===== src/rtl/simmem_pkg.sv =====
// Shared types and constants for the simmem write path.
// Optional build macro: SIMMEM_WLAST_CHECK_EN (enables W last-flag checking in the responder).
package simmem_pkg;

  localparam int unsigned IdWidth         = 4;
  localparam int unsigned AddrWidth       = 24;
  localparam int unsigned BurstLenWidth   = 8;
  localparam int unsigned BurstSizeWidth  = 3;
  localparam int unsigned DataWidth       = 12;
  localparam int unsigned StrbWidth       = 3;
  localparam int unsigned XRespWidth      = 2;
  localparam int unsigned RspPayloadWidth = 10;

  localparam logic [XRespWidth-1:0] XRespOkay   = 2'b00;
  localparam logic [XRespWidth-1:0] XRespSlvErr = 2'b10;

  localparam int unsigned WriteResponderAwQueueDepth = 4;

  typedef struct packed {
    logic [IdWidth-1:0]        id;
    logic [AddrWidth-1:0]      addr;
    logic [BurstLenWidth-1:0]  burst_length;
    logic [BurstSizeWidth-1:0] burst_size;
  } waddr_req_t;

  typedef struct packed {
    logic [DataWidth-1:0] data;
    logic [StrbWidth-1:0] strb;
    logic                 last;
  } wdata_req_t;

  typedef struct packed {
    logic [IdWidth-1:0]         id;
    logic [RspPayloadWidth-1:0] payload;
  } wresp_t;

  // Response payload: resp code in the low bits, upper bits zero.
  function automatic logic [RspPayloadWidth-1:0] make_payload(input logic [XRespWidth-1:0] resp);
    return {(RspPayloadWidth-XRespWidth)'(0), resp};
  endfunction

endpackage


===== src/rtl/simmem_aw_fifo.sv =====
// Generic FIFO for buffering write address requests; Depth must be a power of 2.
module simmem_aw_fifo #(
  parameter int unsigned Width = 8,
  parameter int unsigned Depth = 4
) (
  input  logic             clk_i,
  input  logic             rst_ni,
  input  logic             push_i,
  input  logic [Width-1:0] data_i,
  input  logic             pop_i,
  output logic             full_o,
  output logic             empty_o,
  output logic [Width-1:0] data_o
);

  localparam int unsigned PtrWidth = $clog2(Depth);

  logic [PtrWidth:0] wptr_q, rptr_q;
  logic [Width-1:0]  mem_q [Depth];
  logic              do_push, do_pop;

  // Extra pointer MSB distinguishes full from empty when the indices match.
  assign empty_o = (wptr_q == rptr_q);
  assign full_o  = (wptr_q[PtrWidth] != rptr_q[PtrWidth]) &&
                   (wptr_q[PtrWidth-1:0] == rptr_q[PtrWidth-1:0]);
  assign data_o  = mem_q[rptr_q[PtrWidth-1:0]];

  assign do_pop  = pop_i && !empty_o;
  assign do_push = push_i && (!full_o || do_pop);

  always_ff @(posedge clk_i or negedge rst_ni) begin
    if (!rst_ni) begin
      wptr_q <= '0;
      rptr_q <= '0;
    end else begin
      if (do_push) wptr_q <= wptr_q + (PtrWidth+1)'(1);
      if (do_pop)  rptr_q <= rptr_q + (PtrWidth+1)'(1);
    end
  end

  always_ff @(posedge clk_i) begin
    if (do_push) mem_q[wptr_q[PtrWidth-1:0]] <= data_i;
  end

endmodule


===== src/rtl/simmem_write_responder.sv =====
// Memory-side AXI write terminator: queues AW, discards W beats by count, returns one B per burst.
// Optional build macro: SIMMEM_WLAST_CHECK_EN flags last-flag mismatches as SLVERR.
module simmem_write_responder
  import simmem_pkg::*;
#(
  parameter int unsigned AwQueueDepth = WriteResponderAwQueueDepth
) (
  input  logic       clk_i,
  input  logic       rst_ni,
  input  waddr_req_t waddr_i,
  input  logic       waddr_in_valid_i,
  output logic       waddr_in_ready_o,
  input  wdata_req_t wdata_i,
  input  logic       wdata_in_valid_i,
  output logic       wdata_in_ready_o,
  output wresp_t     wresp_o,
  output logic       wresp_out_valid_o,
  input  logic       wresp_out_ready_i
);

  logic                     aw_full, aw_empty, aw_push, aw_pop;
  waddr_req_t               aw_head;
  logic [BurstLenWidth-1:0] beat_cnt_q;
  logic                     w_hs, w_final;
  logic [XRespWidth-1:0]    resp_code;
  wresp_t                   wresp_q;
  logic                     wresp_valid_q;

  simmem_aw_fifo #(
    .Width($bits(waddr_req_t)),
    .Depth(AwQueueDepth)
  ) u_aw_fifo (
    .clk_i  (clk_i),
    .rst_ni (rst_ni),
    .push_i (aw_push),
    .data_i (waddr_i),
    .pop_i  (aw_pop),
    .full_o (aw_full),
    .empty_o(aw_empty),
    .data_o (aw_head)
  );

  assign waddr_in_ready_o = !aw_full;
  assign aw_push          = waddr_in_valid_i && !aw_full;

  // W is only taken when the B slot is free or draining this cycle.
  assign wdata_in_ready_o = !aw_empty && (!wresp_valid_q || wresp_out_ready_i);
  assign w_hs             = wdata_in_valid_i && wdata_in_ready_o;
  assign w_final          = (beat_cnt_q == aw_head.burst_length);
  assign aw_pop           = w_hs && w_final;

`ifdef SIMMEM_WLAST_CHECK_EN
  logic err_q, err_next;

  assign err_next  = err_q || (wdata_i.last != w_final);
  assign resp_code = err_next ? XRespSlvErr : XRespOkay;

  // Sticky per-burst error, cleared when the burst terminates.
  always_ff @(posedge clk_i or negedge rst_ni) begin
    if (!rst_ni) begin
      err_q <= 1'b0;
    end else if (w_hs) begin
      err_q <= w_final ? 1'b0 : err_next;
    end
  end

  logic unused_fields;
  assign unused_fields = ^{wdata_i.data, wdata_i.strb, aw_head.addr, aw_head.burst_size};
`else
  assign resp_code = XRespOkay;

  logic unused_fields;
  assign unused_fields = ^{wdata_i.data, wdata_i.strb, wdata_i.last,
                           aw_head.addr, aw_head.burst_size};
`endif

  always_ff @(posedge clk_i or negedge rst_ni) begin
    if (!rst_ni) begin
      beat_cnt_q <= '0;
    end else if (w_hs) begin
      beat_cnt_q <= w_final ? '0 : beat_cnt_q + BurstLenWidth'(1);
    end
  end

  // B register: a new final beat may reload it in the same cycle it is consumed.
  always_ff @(posedge clk_i or negedge rst_ni) begin
    if (!rst_ni) begin
      wresp_q       <= '0;
      wresp_valid_q <= 1'b0;
    end else if (aw_pop) begin
      wresp_q       <= '{id: aw_head.id, payload: make_payload(resp_code)};
      wresp_valid_q <= 1'b1;
    end else if (wresp_out_ready_i) begin
      wresp_valid_q <= 1'b0;
    end
  end

  assign wresp_o           = wresp_q;
  assign wresp_out_valid_o = wresp_valid_q;

endmodule


===== config.mk =====
export PLATFORM = ihp-sg13g2
export DESIGN_NAME = simmem_write_responder
export DESIGN_NICKNAME = d
export VERILOG_FILES = /design/src/rtl/simmem_pkg.sv /design/src/rtl/simmem_aw_fifo.sv /design/src/rtl/simmem_write_responder.sv
export SDC_FILE = /design/constraint.sdc
export NUM_CORES = 1
export LEC_CHECK = 0
export ABC_CLOCK_PERIOD_IN_PS = 1700
export BUFFER_PORTS_ARGS = -buffer_cell sg13g2_buf_2
export CAP_MARGIN = 20
export CORE_MARGIN = 20
export CORE_UTILIZATION = 40
export DETAILED_ROUTE_END_ITERATION = 16
export SYNTH_ARGS = -nofsm -noshare
export SYNTH_HDL_FRONTEND = slang
export SYNTH_SLANG_ARGS = --single-unit

===== constraint.sdc =====
create_clock -name clk_i -period 1.7 [get_ports clk_i]
set_input_delay 0.085 -clock clk_i [delete_from_list [all_inputs] [get_ports clk_i]]
set_output_delay 0.085 -clock clk_i [all_outputs]
set_load 0.05 [all_outputs]

==> results of run 1 <==
## layer usage
metal / global-route usage [%] / vias up / routed length (um)
Metal2: 11.9 / 753 / 4820
Metal3: 7.91 / 6 / 3710
Metal4: 0 / 0 / 12
Metal5: 0 / - / 0
Metal1: - / 1003 / -
## worst min-delay path by stage
stage / depth (start not counted) / slack, ns / to / from
finish: 5 / 0.08 / beat_cnt_q[0] / wdata_in_valid_i
global route: 5 / 0.08 / beat_cnt_q[0] / wdata_in_valid_i
CTS: 1 / 0.002 / beat_cnt_q[0] / rst_ni
detailed placement: 1 / 0.28 / u_aw_fifo.wptr_q[2] / u_aw_fifo.wptr_q[2]
global placement: 1 / 0.28 / u_aw_fifo.rptr_q[2] / u_aw_fifo.rptr_q[2]
floorplan: 0 / 0.18 / beat_cnt_q[0] / rst_ni
## flip-flops by register name, summed over array words and instances, names as in the netlist
name               cells
u_aw_fifo.mem_q       48
wresp_o                4
u_aw_fifo.rptr_q       3
wresp_out_valid_o      1
beat_cnt_q             8
u_aw_fifo.wptr_q       3
## through the flow
step | instance area [um2] | hold slack, ns | total power, mW
3_5_place_dp | 6230 | 0.283 | 5.23
2_1_floorplan | 6080 | 0.182 | 4.90
6_report | 6940 | 0.0816 | 6.38
3_3_place_gp | 6230 | 0.281 | 5.20
5_1_grt | 6940 | 0.0797 | 6.68
4_1_cts | 6900 | 0.00184 | 6.45
## kinds of logic after synthesis
family	synth area share, %
mux	24.8
flops	57.9
other cells	0.256
buf+inv	4.77
simple gates	5.89
xor+xnor	6.40
## timing repair
action	CTS	global route
gates resized for setup	0	1
endpoints found under the hold margin	49	8
setup endpoints to repair	0	1
hold buffers	13	2
## area by class of cell
type	instances	share of cell area [%]
sequential	67	47.3
multi-input combinational	125	30.3
timing repair buffer	60	9.60
tie	58	6.07
clock buffer	17	5.65
clock inverter	13	1.02
## placed cells by master (no fill, tap or decap), types with 11 or more instances in the layout
master,Yosys,layout
dlygate4sd3_1,0,15
buf_2,0,26
inv_1,0,13
buf_8,3,18
mux2_1,48,48
xor2_1,11,11
buf_1,15,15
tiehi,1,48
dfrbpq_1,67,67
xnor2_1,14,14
mux4_1,12,12
## power breakdown
group	switching, mW	total (mW)	internal [mW]
registers	0.295	3.46	3.16
clock network	0.451	1.18	0.731
logic	0.691	1.74	1.05
total	1.44	6.38	4.95
## worst min-delay path, delay by kind of cell
| family | cells | cell delay (ns) |
|---|---|---|
| xor+xnor | 1 | 0.08 |
| buf+inv | 1 | 0.06 |
| simple gates | 3 | 0.16 |
==> metrics, run 1 <==
die area 25,300 um2; Yosys top cell area share 57.9%; ANT cells 0; drt via density 5.18; MaxCap Viol Count 0; clk_skew 0.00496 ns; antenna violations before repair 0; period utilization 88.3%; Root Driver buf_4; DRC viols 0; Buf/Inv on CP 2; # fillers 738; Initial Utilization 42.2%; Die X 159 um; Synth cell types 25; Ports 77; flop-to-flop setup slack 0.20 ns; FMAX 667 MHz; worst hold path class input port to flip-flop; max-fanout violation count 1; H-Tree Level Count 4; Max clock buf depth 2; final core utilization 51.6%; clock latency on the worst-skew pair 0.33 ns; clock sinks 67; violated checks max-fanout violations; Slowest cell on crit path mux4_1; cell accounting for the most synthesized area dfrbpq_1; Mapped Area 5670 um2; Register Area 3280 um2; CTS tree done; GR Util All Layers 4.83%; Syn Area/Cell 26.5 um2; CP endpoint u_aw_fifo.rptr_q[2]; Multi-input gate area 2100 um2; Seq/Total Area, Yosys 57.9%; ys flop type dfrbpq_1; warnings from Yosys 1; Worst Path Arrival 1.72 ns; # Taps 0; worst-path fanout max 8; Syn Inst Count 214; vias 1,762; pwr/cell area 920 nW/um2; layout net count 389; core area 13,400 um2; #FFs+latches synth 67; WL per Instance 25.1 um; Final Hold Vio Count 0; largest net degree at the start of global routing 17; most frequent cell after synthesis dfrbpq_1; CP Data Required Time 1.92 ns; CP max stage delay 0.26 ns; Worst Reg-to-Reg Cells 8; reg-to-reg critical path startpoint u_aw_fifo.rptr_q[0]; cell family with most CP delay simple AND/OR/NAND/NOR gates; total congestion overflow 0; min Tclk post-route 1.50 ns; drt first pass iters 4; input/output buffers 23; DR iter-0 viols 49; Post-Route WL 8540 um; worst setup path startpoint u_aw_fifo.rptr_q[0]; GPL Wtd Cong 0.492; actual slew at the worst max-slew pin 0.362 ns; number of global-route vias before repair 2,006; outcome finished, violations left; clock slew at reported path FFs 0.03 ns; Slew HR 85.6%; Final Non-Filler Cells 340; Finish-stage setup viols 0; Die H 159 um; Levels on crit path 8; Cells after DPL 295; commonest cells in the netlist dfrbpq_1, mux2_1, buf_1, xnor2_1, mux4_1; Post-CTS Setup Repair Bufs 0; Worst setup EP type flip-flop; share of layout cells above drive strength 1 15.6%; Slew Viols, Final 0; startpoint types flip-flop; Final Worst Setup Slack 0.200 ns; top post-synthesis cells by area dfrbpq_1, mux2_1, mux4_1, xnor2_1, xor2_1; Post-DRT Antenna Nets 0; Crit Path Category flip-flop to flip-flop; TritonCTS Buffers 17; first-pass GRT wire length 13,400 um; leakage power 451 nW; Max IR drop VDD 6.78 mV; Rows 30; RSZ-0062 raised after global routing no; Setup Total Neg Slack 0 ns; Area Overhead vs Synth 22.3%; worst-path cell chain buf_4 > mux4_1 > xor2_1 > or4_1 > nor4_2 > buf_8 > nand3_1 > xnor2_1; Worst R2R End u_aw_fifo.rptr_q[2]; post-place setup slack 0.127 ns; detailed placement HPWL 6330 um
No activity file was read; power rests on OpenSTA's default activity.
==> inputs of run 2 (changes only) <==
--- a/config.mk
+++ b/config.mk
@@ -11,6 +11,7 @@
 export CORE_MARGIN = 20
 export CORE_UTILIZATION = 40
 export DETAILED_ROUTE_END_ITERATION = 16
+export REMOVE_ABC_BUFFERS = 1
 export SYNTH_ARGS = -nofsm -noshare
 export SYNTH_HDL_FRONTEND = slang
 export SYNTH_SLANG_ARGS = --single-unit
==> run 2 against run 1 <==
Compared with the run above:
- the flow still finishes with violations (max-fanout violations)
- critical endpoint unchanged
- via count is 1.6% higher
- register-to-register slack worse by 0.02 ns
- combinational power hardly changed
- highest routed layer is now Metal5
==> metrics, run 2 (synthesized netlist as in run 1, its figures left out) <==
outcome finished, violations left; violated checks max-fanout violations; Rows 30; DRC viols 0; Worst setup EP type flip-flop; period utilization 89.6%; Die X 159 um; clock slew at reported path FFs 0.03 ns; startpoint types flip-flop; Max clock buf depth 2; Hold Path Sink beat_cnt_q[0]; Die H 159 um; # fillers 716; Post-Route WL 8380 um; drt via density 5.28; Slew Viols, Final 0; max reg flops 48; Worst R2R End u_aw_fifo.rptr_q[2]; worst-path fanout max 8; largest net degree at the start of global routing 17; Post-CTS Setup Repair Bufs 0; Root Driver buf_4; Area Overhead vs Synth 22.1%; FMAX 657 MHz; # Taps 0; Slew HR 86.2%; MaxCap Viol Count 0; Hold Path Cell Cnt 5; Crit Path Category flip-flop to flip-flop; pwr/cell area 918 nW/um2; ANT cells 0; Cells after DPL 294; Register Area 3280 um2; WL per Instance 24.7 um; total power 6.36 mW; GPL Wtd Cong 0.519; die area 25,300 um2; Initial Utilization 42.2%; total congestion overflow 0; Slowest cell on crit path mux4_1; TritonCTS Buffers 17; detailed placement HPWL 6210 um; worst-path cell chain buf_4 > mux4_1 > xnor2_1 > nand4_1 > nor4_2 > buf_8 > nand3_1 > xnor2_1; vias 1,791; number of global-route vias before repair 2,030; most frequent CP cell xnor2_1; Worst Hold Launch wdata_in_valid_i; Final Non-Filler Cells 339; clock sinks 67; Multi-input gate area 2100 um2; RSZ-0062 raised after global routing no; H-Tree Level Count 4; drt first pass iters 4; Post-CTS Resized 0; flop-to-flop setup slack 0.18 ns; share of layout cells above drive strength 1 15.9%; layout net count 388; CP max stage delay 0.27 ns; first-pass GRT wire length 13,400 um; Post-CTS Hold Buffers 14; actual slew at the worst max-slew pin 0.347 ns; Worst Reg-to-Reg Cells 8; worst hold path class input port to flip-flop; DR iter-0 viols 48; CP Data Required Time 1.91 ns; CTS tree done; clock latency on the worst-skew pair 0.33 ns; leakage power 457 nW; Ports 77; most common cell after layout, fill and taps aside dfrbpq_1; Post-DRT Antenna Nets 0; input/output buffers 23; antenna violations before repair 0; Final Hold Vio Count 0; min Tclk post-route 1.52 ns; Worst Path Arrival 1.74 ns; clk_skew 0.00313 ns; most frequent cells in the layout dfrbpq_1, mux2_1, tiehi, buf_2, buf_8; GR Util All Layers 4.84%; Finish-stage setup viols 0; max-fanout violation count 1; reg-to-reg critical path startpoint u_aw_fifo.rptr_q[0]; core area 13,400 um2; Max IR drop VDD 7.23 mV
-- run 2: changes by cell type in the layout (fill, tap and decap cells not counted), sizes merged --
| cell | previous run | this run |
|---|---|---|
| buf | 62 | 61 |
-- run 2: area by class of cell --
class                      count  area share, %
clock buffer                  17           5.66
tie                           58           6.08
timing repair buffer          59           9.46
clock inverter                13           1.02
sequential                    67           47.4
multi-input combinational    125           30.4
-- run 2: per-stage QoR --
step	TNS [ns]	instance area [um2]	setup WS [ns]	util, %	hold slack [ns]
after floorplan	-16.88	5810	-0.387	-	0.182
after global placement	0	6220	0.154	46.2	0.278
after detailed placement	0	6220	0.152	46.2	0.281
after CTS	0	6910	0.133	51.4	0.00934
after global routing	0	6930	0.0606	51.5	0.101
final	0	6930	0.177	51.5	0.0970
-- run 2: power by group --
group / internal, mW / switching (mW)
Combinational: 1.05 / 0.678
Sequential: 3.16 / 0.291
Clock: 0.731 / 0.451
Total: 4.94 / 1.42
-- run 2: per-layer routing --
layer	up-vias	GRT usage, %	routed length, um
Metal1	990	-	-
Metal2	780	11.7	4370
Metal3	17	8.08	3940
Metal4	4	0	59
Metal5	-	0	6
-- run 2: how the worst max path moves through the flow --
| stage | to | startpoint | depth (start not counted) |
|---|---|---|---|
| 5_1_grt | u_aw_fifo.rptr_q[2] | u_aw_fifo.rptr_q[0] | 8 |
| 2_1_floorplan | u_aw_fifo.mem_q[0][10] | u_aw_fifo.rptr_q[0] | 5 |
| 3_5_place_dp | u_aw_fifo.rptr_q[2] | u_aw_fifo.rptr_q[0] | 8 |
| 4_1_cts | u_aw_fifo.rptr_q[2] | u_aw_fifo.rptr_q[0] | 8 |
| 6_report | u_aw_fifo.rptr_q[2] | u_aw_fifo.rptr_q[0] | 8 |
| 3_3_place_gp | u_aw_fifo.rptr_q[2] | u_aw_fifo.rptr_q[0] | 8 |
-- run 2: critical path: cells and delay by family, from the launching register on --
family                    cells  cell delay, ns
xor gates and xnor gates      2            0.19
buffers and inverters         2            0.29
DFF                           1            0.18
muxes                         1            0.27
and+or+nand+nor               3            0.46
==> inputs of run 3 (changes only) <==
--- a/config.mk
+++ b/config.mk
@@ -5,6 +5,7 @@
 export SDC_FILE = /design/constraint.sdc
 export NUM_CORES = 1
 export LEC_CHECK = 0
+export ABC_AREA = 1
 export ABC_CLOCK_PERIOD_IN_PS = 1700
 export BUFFER_PORTS_ARGS = -buffer_cell sg13g2_buf_2
 export CAP_MARGIN = 20
==> run 3 against run 2 <==
Compared with the run above:
- the run still ends with max-fanout violations unresolved
- worst hold slack lost 0.085 ns
- design area grew 9.3%
- register-to-register slack gained 0.03 ns
- sequential power shrank 3%
- setup slack gained 0.031 ns
- routed wire length grew 29%
- highest routed layer is now Metal4
==> metrics, run 3 <==
worst-path fanout max 8; pwr/cell area 828 nW/um2; Crit Path Category flip-flop to flip-flop; Register Area 3280 um2; Syn Area/Cell 15.0 um2; Cell Area, Placed 6880 um2; Synth cell types 24; vias 2,848; ANT cells 0; MaxCap Viol Count 0; clock sinks 67; clk_skew 0.00395 ns; Worst setup EP type flip-flop; Post-Route WL 10,800 um; worst hold path class input port to flip-flop; hold_ws 0.0119 ns; Max clock buf depth 2; total congestion overflow 0; Seq/Total Area, Yosys 51.6%; leakage power 516 nW; Yosys top cell area share 51.6%; Post-DRT Antenna Nets 0; warnings from Yosys 1; H-Tree Level Count 4; Die X 166 um; CTS tree done; drt first pass iters 4; Finish-stage setup viols 0; Worst Path Arrival 1.69 ns; actual slew at the worst max-slew pin 0.327 ns; most frequent cells in the layout nand2_1, dfrbpq_1, o21ai_1, inv_1, tiehi; max reg flops 48; period utilization 87.7%; outcome finished, violations left; share of layout cells above drive strength 1 13.8%; Mapped Area 6360 um2; Setup Total Neg Slack 0 ns; detailed placement HPWL 8260 um; top post-synthesis cells by area dfrbpq_1, nand2_1, o21ai_1, nand3_1, nor2_1; Slew Viols, Final 0; GPL Wtd Cong 0.514; most common cell after layout, fill and taps aside nand2_1; core area 15,200 um2; final core utilization 49.8%; clock slew at reported path FFs 0.03 ns; CP Data Required Time 1.90 ns; violated checks max-fanout violations; Slew HR 87.0%; Final Hold Vio Count 0; Rows 32; most frequent cell after synthesis nand2_1; Die H 166 um; input/output buffers 23; Initial Utilization 41.8%; FMAX 670 MHz; Multi-input gate area 2460 um2; Root Driver buf_4; layout net count 598; cell accounting for the most synthesized area dfrbpq_1; drt via density 5.19; Area Overhead vs Synth 18.9%; TritonCTS Buffers 17; # Taps 0; RSZ-0062 raised after global routing no; Syn Inst Count 423; startpoint types flip-flop; antenna violations before repair 0; WL per Instance 19.6 um; total power 6.27 mW; clock latency on the worst-skew pair 0.33 ns; die area 27,600 um2; #FFs+latches synth 67; largest net degree at the start of global routing 17; number of global-route vias before repair 2,975; first-pass GRT wire length 17,500 um; GR Util All Layers 5.53%; min Tclk post-route 1.49 ns; DRC viols 0; DR iter-0 viols 130; max-fanout violation count 1; Final Cell Area 7570 um2; # fillers 896; commonest cells in the netlist nand2_1, dfrbpq_1, o21ai_1, inv_1, nor2_1; Max IR drop VDD 13.1 mV; ys flop type dfrbpq_1; Ports 77
-- run 3: changes by cell type after synthesis, moves of 25 or more --
cell and delta:
nand2_1 +90, o21ai_1 +56, mux2_1 -48, inv_1 +38, nor2_1 +26, nand3_1 +25
-- run 3: final timing paths --
check                                           start                endpoint  slack [ns]  cells past startpoint
worst max-delay path              u_aw_fifo.rptr_q[1]   u_aw_fifo.mem_q[0][7]        0.21                      9
worst min-delay path                      waddr_i[10]  u_aw_fifo.mem_q[1][10]        0.01                      3
worst max register to register    u_aw_fifo.rptr_q[1]   u_aw_fifo.mem_q[0][7]        0.21                      9
worst min register to register  u_aw_fifo.mem_q[2][6]   u_aw_fifo.mem_q[2][6]        0.28                      2
max in group asynchronous                      rst_ni             wresp_o[10]        1.08                      3
min in group asynchronous                      rst_ni       wresp_out_valid_o        0.32                      2
-- run 3: worst max-delay path, stage by stage (launching register included) --
cell	delay, ns
dfrbpq_1	0.30
xnor2_1	0.18
nand3_1	0.14
nand2_1	0.10
inv_1	0.08
nand3_1	0.09
buf_2	0.15
buf_1	0.18
nand2_1	0.10
o21ai_1	0.05
-- run 3: kinds of logic after synthesis --
group / after synthesis / synth area share, %
DFF: 67 / 51.6
AOI/OAI and AO/OA: 61 / 8.81
and+or+nand+nor: 216 / 27.9
xor gates and xnor gates: 9 / 2.05
buffers and inverters: 68 / 9.49
other: 2 / 0.228
-- run 3: repair_timing --
item	in CTS	in global routing
gates resized for setup	0	1
endpoints found under the setup margin	0	1
setup buffers	0	0
hold buffers	14	0
hold endpoints to repair	41	0
-- run 3: cell type report --
type,count,area share (%)
timing repair buffer,67,9.37
clock buffer,17,5.18
tie,58,5.56
clock inverter,13,0.935
multi-input combinational,286,32.6
sequential,67,43.4
inverter,41,3.02
-- run 3: power by group --
part           internal, mW  switching, mW
Clock                 0.731          0.444
Sequential             3.09          0.272
Combinational         0.728           1.00
Total                  4.55           1.72
-- run 3: per-stage QoR --
stage	setup slack [ns]	instances
after floorplan	-0.137	452
after global placement	0.220	505
after detailed placement	0.184	505
after CTS	0.170	549
after global routing	0.0183	549
final	0.208	549
-- run 3: routing by layer --
| layer | global-route usage (%) | up-vias | wire, um |
|---|---|---|---|
| Metal1 | - | 1570 | - |
| Metal5 | 0 | - | 0 |
| Metal2 | 13.6 | 1250 | 5670 |
| Metal4 | 0 | 0 | 204 |
| Metal3 | 9.06 | 28 | 4890 |
